$ cat config.mk
export PLATFORM = asap7
export DESIGN_NAME = compare_sequencer
export DESIGN_NICKNAME = d
export VERILOG_FILES = /design/src/rtl/compare_sequencer_pkg.sv /design/src/rtl/compare_sequencer_key_pulse.sv /design/src/rtl/compare_sequencer.sv
export SDC_FILE = /design/constraint.sdc
export NUM_CORES = 1
export LEC_CHECK = 0
export BUFFER_PORTS_ARGS = -buffer_cell BUFx4_ASAP7_75t_R
export CAP_MARGIN = 20
export CORE_MARGIN = 1.5
export CORE_UTILIZATION = 51
export CORNER = BC
export DETAILED_ROUTE_END_ITERATION = 7
export GPL_TIMING_DRIVEN = 0
export HOLD_SLACK_MARGIN = 12.0
export PLACE_DENSITY = 0.72
export RECOVER_POWER = 100
export SETUP_SLACK_MARGIN = 30.0
export SYNTH_ARGS = -nofsm -noshare
export SYNTH_HDL_FRONTEND = slang
export SYNTH_SLANG_ARGS = --single-unit
$ cat constraint.sdc
# times in ps, capacitances in fF
create_clock -name clk -period 260 [get_ports clk]
set_clock_uncertainty 5 [all_clocks]
set_input_delay 13 -clock clk [delete_from_list [all_inputs] [get_ports clk]]
set_output_delay 13 -clock clk [all_outputs]
set_load 1 [all_outputs]
$ cat src/rtl/compare_sequencer_pkg.sv
// rtl/compare_sequencer_pkg.sv - shared state encodings and mode constants
// Purpose: state encodings for the compare sequencer FSM and the switch mode codes.
package compare_sequencer_pkg;

    typedef enum logic [2:0] {
        S_IDLE    = 3'd0,
        S_LOAD_A  = 3'd1,
        S_LOAD_B  = 3'd2,
        S_COMPARE = 3'd3,
        S_SHOW    = 3'd4,
        S_ERR     = 3'd5
    } state_e;

    localparam logic [1:0] MODE_UNS  = 2'b10;
    localparam logic [1:0] MODE_TWOS = 2'b11;

endpackage

$ cat src/rtl/compare_sequencer_key_pulse.sv
// rtl/compare_sequencer_key_pulse.sv - key synchronizer with single-pulse rising-edge detect
// Purpose: brings a raw asynchronous key level into the clk domain and emits one
//          clk-wide pulse per press, however long the key is held.
// Ports:
//   clk, reset  system clock, asynchronous active-high reset
//   key_raw     raw key level, asynchronous to clk
//   pulse       one-cycle pulse; high during the cycle before the acting edge
module key_pulse #(
    parameter int SYNC_STAGES = 2
) (
    input  logic clk,
    input  logic reset,
    input  logic key_raw,
    output logic pulse
);

    logic [SYNC_STAGES-1:0] sync_q, sync_d;
    logic                   prev_q, prev_d;

    always_comb begin
        sync_d = {sync_q[SYNC_STAGES-2:0], key_raw};
        prev_d = sync_q[SYNC_STAGES-1];
    end

    always_ff @(posedge clk or posedge reset) begin
        if (reset) begin
            sync_q <= '0;
            prev_q <= 1'b0;
        end else begin
            sync_q <= sync_d;
            prev_q <= prev_d;
        end
    end

    // Decoded from flops only, so the FSM sees no combinational path from the key pin.
    assign pulse = sync_q[SYNC_STAGES-1] & ~prev_q;

endmodule

$ cat src/rtl/compare_sequencer.sv
// rtl/compare_sequencer.sv - operand entry / compare / result latch sequencer
// Purpose: steps the user through entering operand A and B from switches, drives the
//          comparator, latches its lt/eq/gt result and blinks the operand being entered.
// Ports:
//   clk, reset               system clock, asynchronous active-high reset
//   sw_data, sw_mode         operand value and compare mode from switches
//   key_load, key_clear      raw buttons (asynchronous levels)
//   cmp_lt/eq/gt             comparator results (op_b relative to op_a)
//   op_a, op_b, is_twos      registered comparator operands and mode
//   res_lt/eq/gt, res_valid  latched result for the LEDs
//   err                      invalid mode captured
//   disp_en_a, disp_en_b     HEX enables (blinking while that operand is entered)
//   state_o                  current state encoding
module compare_sequencer
    import compare_sequencer_pkg::*;
#(
    parameter int WIDTH       = 4,
    parameter int SYNC_STAGES = 2,
    parameter int BLINK_DIV   = 25_000_000
) (
    input  logic             clk,
    input  logic             reset,
    input  logic [WIDTH-1:0] sw_data,
    input  logic [1:0]       sw_mode,
    input  logic             key_load,
    input  logic             key_clear,
    input  logic             cmp_lt,
    input  logic             cmp_eq,
    input  logic             cmp_gt,
    output logic [WIDTH-1:0] op_a,
    output logic [WIDTH-1:0] op_b,
    output logic             is_twos,
    output logic             res_lt,
    output logic             res_eq,
    output logic             res_gt,
    output logic             res_valid,
    output logic             err,
    output logic             disp_en_a,
    output logic             disp_en_b,
    output logic [2:0]       state_o
);

    localparam int              CNT_W   = (BLINK_DIV > 2) ? $clog2(BLINK_DIV) : 1;
    localparam logic [CNT_W-1:0] CNT_MAX = CNT_W'(BLINK_DIV - 1);

    logic load_pulse, clear_pulse;

    key_pulse #(.SYNC_STAGES(SYNC_STAGES)) u_load (
        .clk(clk), .reset(reset), .key_raw(key_load), .pulse(load_pulse)
    );
    key_pulse #(.SYNC_STAGES(SYNC_STAGES)) u_clear (
        .clk(clk), .reset(reset), .key_raw(key_clear), .pulse(clear_pulse)
    );

    state_e           state_q, state_d;
    logic [WIDTH-1:0] op_a_q, op_a_d, op_b_q, op_b_d;
    logic             is_twos_q, is_twos_d;
    logic [2:0]       res_q, res_d;          // {lt, eq, gt}
    logic             res_valid_q, res_valid_d;
    logic             err_q, err_d;
    logic [CNT_W-1:0] cnt_q, cnt_d;
    logic             phase_q, phase_d;

    always_comb begin
        state_d     = state_q;
        op_a_d      = op_a_q;
        op_b_d      = op_b_q;
        is_twos_d   = is_twos_q;
        res_d       = res_q;
        res_valid_d = res_valid_q;
        err_d       = err_q;

        if (clear_pulse) begin
            // Clear beats a simultaneous load; operands are kept.
            state_d     = S_IDLE;
            res_d       = 3'b000;
            res_valid_d = 1'b0;
            err_d       = 1'b0;
        end else begin
            case (state_q)
                S_IDLE: if (load_pulse) begin
                    state_d     = S_LOAD_A;
                    res_d       = 3'b000;
                    res_valid_d = 1'b0;
                    err_d       = 1'b0;
                end
                S_LOAD_A: if (load_pulse) begin
                    op_a_d  = sw_data;
                    state_d = S_LOAD_B;
                end
                S_LOAD_B: if (load_pulse) begin
                    op_b_d = sw_data;
                    if (sw_mode == MODE_UNS || sw_mode == MODE_TWOS) begin
                        is_twos_d = (sw_mode == MODE_TWOS);
                        state_d   = S_COMPARE;
                    end else begin
                        err_d   = 1'b1;
                        state_d = S_ERR;
                    end
                end
                // One settle cycle; loads arriving here are dropped.
                S_COMPARE: begin
                    res_d       = {cmp_lt, cmp_eq, cmp_gt};
                    res_valid_d = 1'b1;
                    state_d     = S_SHOW;
                end
                S_SHOW: if (load_pulse) begin
                    state_d     = S_LOAD_A;
                    res_d       = 3'b000;
                    res_valid_d = 1'b0;
                    err_d       = 1'b0;
                end
                S_ERR: if (load_pulse) begin
                    state_d = S_LOAD_A;
                    err_d   = 1'b0;
                end
                default: state_d = S_IDLE;
            endcase
        end
    end

    // Blink timebase restarts on every state change so the newly entered operand
    // always begins visible.
    always_comb begin
        cnt_d   = cnt_q;
        phase_d = phase_q;
        if (state_d != state_q) begin
            cnt_d   = '0;
            phase_d = 1'b1;
        end else if (cnt_q == CNT_MAX) begin
            cnt_d   = '0;
            phase_d = ~phase_q;
        end else begin
            cnt_d = cnt_q + CNT_W'(1);
        end
    end

    always_ff @(posedge clk or posedge reset) begin
        if (reset) begin
            state_q     <= S_IDLE;
            op_a_q      <= '0;
            op_b_q      <= '0;
            is_twos_q   <= 1'b0;
            res_q       <= 3'b000;
            res_valid_q <= 1'b0;
            err_q       <= 1'b0;
            cnt_q       <= '0;
            phase_q     <= 1'b1;
        end else begin
            state_q     <= state_d;
            op_a_q      <= op_a_d;
            op_b_q      <= op_b_d;
            is_twos_q   <= is_twos_d;
            res_q       <= res_d;
            res_valid_q <= res_valid_d;
            err_q       <= err_d;
            cnt_q       <= cnt_d;
            phase_q     <= phase_d;
        end
    end

    assign op_a      = op_a_q;
    assign op_b      = op_b_q;
    assign is_twos   = is_twos_q;
    assign res_lt    = res_q[2];
    assign res_eq    = res_q[1];
    assign res_gt    = res_q[0];
    assign res_valid = res_valid_q;
    assign err       = err_q;
    assign disp_en_a = (state_q == S_LOAD_A) ? phase_q : 1'b1;
    assign disp_en_b = (state_q == S_LOAD_B) ? phase_q : 1'b1;
    assign state_o   = state_q;

endmodule
==> results.txt <==
- Number of setup violations in the final report: 0
- Once the floorplan was initialized, standard cells occupied 52.3% of the core.
- Counting distinct cell types in the post-synthesis netlist gives 23.
* Crit path largest cell delay: 43 ps
* Hold Path Stages: 5
* Chip Width: 11.3 um
- Die Ht: 11.3 um
* Fmax: 4420 MHz
- Detailed routing placed a total of 59 um of wire on M4.
- After legalization and detailed placement, the total HPWL measured 449 um.
- Across all register-to-register paths, the minimum setup slack is 34 ps.
- Top-level I/O count: 32
* Reg-to-reg startpoint: cnt_q[3]$_DFF_PP0_
* Measured slew at the worst slew-check pin: 94.3 ps
- Leading cell types in the layout, fill and taps excluded: 59 x BUFx2_ASAP7_75t_R, 49 x DFFASRHQNx1_ASAP7_75t_R, 49 x TIEHIx1_ASAP7_75t_R, 31 x BUFx4_ASAP7_75t_R, 29 x INVx1_ASAP7_75t_R
- Port buffering added 31 buffers.
- TritonCTS built the clock tree.
* Post-Place Cells: 371
* CP max FO: 8
- Remaining antenna violation count after routing: 0
* Cell Rows: 30
* Combined buffer and inverter count along the critical path: 4
- Cell family with the largest share of critical-path delay: buffers and inverters
* Global route total overflow: 0
* FF+latch area: 18.6 sq um
* DR iter-0 viols: 82
- A synthesized cell averages 0.151 sq um.
- The congestion estimate from routability-driven global placement came to 0.542.
- Ratio of routed vias to standard cells: 6.02
- Yosys top cell by area: DFFASRHQNx1_ASAP7_75t_R
* WS Path Type: flop to output port
- Final number of max-transition violations: 0
- Total number of vias: 2584
- After detailed routing, the total wire length is 663 um.
* Clock sink count: 49
- The via count of the first global-routing pass came to 2354.
- For this design the static power due to leakage is 22.4 nW.
- Cell with the biggest individual delay on the critical path: DFFASRHQNx1_ASAP7_75t_R
- Setup crit start kind: flop
- After floorplanning, the core was sized to cover 66.5 sq um.
- Count of TritonRoute iterations in the first routing pass: 2
* Worst min-delay path class: primary input to flop
- Clock period minus worst slack: 226 ps
- Most common cell type on the critical path: INVx1_ASAP7_75t_R
- The completed layout was analyzed and its total power is 0.711 mW.
- For the worst setup path, the data arrival time is 208 ps.
- The final hold violation count is 0.
- Sequential elements use 53.4% of the synthesized area.
- Depth of the worst register-to-register path: 6
- For this run, design rule violations remaining after detail routing come to 0.
* Cell breakdown of the critical path: BUFx2 -> INVx1 -> AND3x1 -> AND2x2 -> INVx1 -> BUFx4
- Area of combinational cells with multiple inputs: 14.3 sq um
* Critical Path RT: 242 ps
- Worst hold-check slack: 14.8 ps
- Across the VDD grid, the largest voltage drop is 3.40 mV.
- Proportion of layout cells with a drive suffix above 1: 39.8%
- The cell area that synthesis handed to floorplanning was 34.8 sq um.
* RSZ-0062 raised after global routing: true
* Power density over the cells: 15300 nW/um^2
- Share of the core filled with cells in the final layout: 69.7%
- Detail Route M3 WL: 324 um
- After clock tree synthesis, the clock-pin slew on the worst setup and hold paths is 32 ps.
* Most common cell after layout, fill and taps aside: BUFx2_ASAP7_75t_R
- Fraction of post-synthesis cell area in the top cell type by area: 53.4%
- For this run, the number of Yosys warnings is 1.
- First-pass GRT wire length: 1070 um
- In this run the clock root is driven by a BUFx2_ASAP7_75t_R.
- Non-filler instance count after layout: 429
- Antenna Cells: 0
- Dividing the detail-routed wire length by the instance count gives 1.55 um.
* Synthesized netlist cell count: 230
- Max-cap violations in this run came to 0.
* Leading cell types by total area after synthesis: DFFASRHQNx1_ASAP7_75t_R 53%, AND3x1_ASAP7_75t_R 5.8%, NAND2x1_ASAP7_75t_R 5.0%
- Overall global routing resource usage: 6.54%
- Net count of the finished layout: 381
* M2 WL: 258 um
- Clock tree buffer depth: 2
- STA classifies the critical path endpoint as an output port.
- Setup TNS Final: 0 ps
- In the finished design, the share of the clock period the worst path needs comes to 87.0%.
- For hold timing, the worst endpoint is is_twos$_DFFE_PP0P_.
- Max_slew headroom: 70.5%
* H-tree lvl count: 2
- The area growth from synthesis to layout is 33.2%.
- Filler instances: 355
- Skew-Pair Late Insertion Delay: 44 ps
- Flops & latches, synth: 49
* Endpoint of the most critical register-to-register path: cnt_q[24]$_DFF_PP0_
* Floorplan die area: 127 sq um
- Hold path startpoint: sw_mode[1]
- TritonCTS Buffers: 5
- The run finished with clean final reports.
* Pin count of the biggest net entering global routing: 21
[area by class of cell]
type                    instances  area share, %
plain buffers                   7           1.10
clock buffers                   6           1.29
flip-flops and latches         49           40.1
tie cells                      49           4.62
multi-input cells             144           30.9
clock inverters                 2          0.315
well taps                      60           3.77
repair buffers                 83           15.2
inverters                      29           2.74
[metal layers]
| metal | global-route usage [%] | vias up | share of wire [%] |
|---|---|---|---|
| M7 | 0 | - | 0 |
| M4 | 2.31 | 22 | 8.9 |
| M3 | 13.1 | 133 | 49 |
| M2 | 14.9 | 1426 | 39 |
| M5 | 1.66 | 0 | 3.0 |
| M1 | - | 1003 | - |
| M6 | 0 | 0 | 0 |
[worst reg2reg max path, delay by kind of cell, from the launching register on]
family,cells,stage delay [ps]
buffers and inverters,1,25
and+or+nand+nor,4,110
xor gates and xnor gates,1,26
DFF,1,48
[worst max path at each step]
stage	from	endpoint	slack, ps	cells after the start
finish	state_o[0]$_DFF_PP0_	disp_en_a	34	6
global route	state_o[0]$_DFF_PP0_	disp_en_a	24	6
CTS	cnt_q[3]$_DFF_PP0_	cnt_q[20]$_DFF_PP0_	32	6
detailed placement	cnt_q[0]$_DFF_PP0_	cnt_q[24]$_DFF_PP0_	19	6
global placement	cnt_q[0]$_DFF_PP0_	cnt_q[24]$_DFF_PP0_	19	6
floorplan	cnt_q[0]$_DFF_PP0_	cnt_q[24]$_DFF_PP0_	31	6
[through the flow]
| stage | setup slack (ps) | cell area [sq um] |
|---|---|---|
| after floorplan | 30.7 | 36.9 |
| after global placement | 19.5 | 41.8 |
| after detailed placement | 19.0 | 42.3 |
| after CTS | 32.4 | 46.6 |
| after global routing | 24.4 | 46.3 |
| final | 33.8 | 46.3 |
[registers in the layout (all words and copies together) (netlist names)]
| name | count |
|---|---|
| state_o | 3 |
| u_clear.prev_q | 1 |
| op_b | 4 |
| err | 1 |
| u_load.sync_q | 2 |
| op_a | 4 |
| res_q | 3 |
| phase_q | 1 |
| u_load.prev_q | 1 |
| res_valid | 1 |
| u_clear.sync_q | 2 |
| cnt_q | 25 |
| is_twos | 1 |
[cell usage after synthesis, drive strengths merged]
library cell,count
DFFASRHQN,49
INV,29
AND3,24
NAND2,20
AND2,13
AO21,13
OA21,13
OR3,13
OAI21,8
OR2,8
BUF,7
OR4,7
OA211,6
XOR2,6
OR5,5
AO22,3
XNOR2,2
AND4,1
AOI211,1
AOI22,1
TIEHI,1
[report_power, final]
group          internal (mW)  switching [mW]  leakage [nW]  total, mW
Combinational          0.168           0.112          16.6      0.280
Sequential             0.261          0.0179          5.26      0.279
Clock                 0.0572          0.0953         0.544      0.152
[what timing repair did]
| item | 4_1_cts | 5_1_grt |
|---|---|---|
| setup buffers | 7 | 0 |
| setup endpoints to repair | 6 | 6 |
| endpoints found under the hold margin | 29 | 5 |
| gates resized for setup | 0 | 3 |
| pin swaps | 2 | 1 |
| hold buffers | 40 | 3 |
[cell families after synthesis]
group	Yosys count	synth area share, %
xor gates and xnor gates	8	3.69
AOI/OAI and AO/OA	45	13.8
other	1	0.126
and+or+nand+nor	91	23.7
buffers and inverters	36	5.32
DFF	49	53.4
Note: power is estimated with default switching activity, not from simulation.
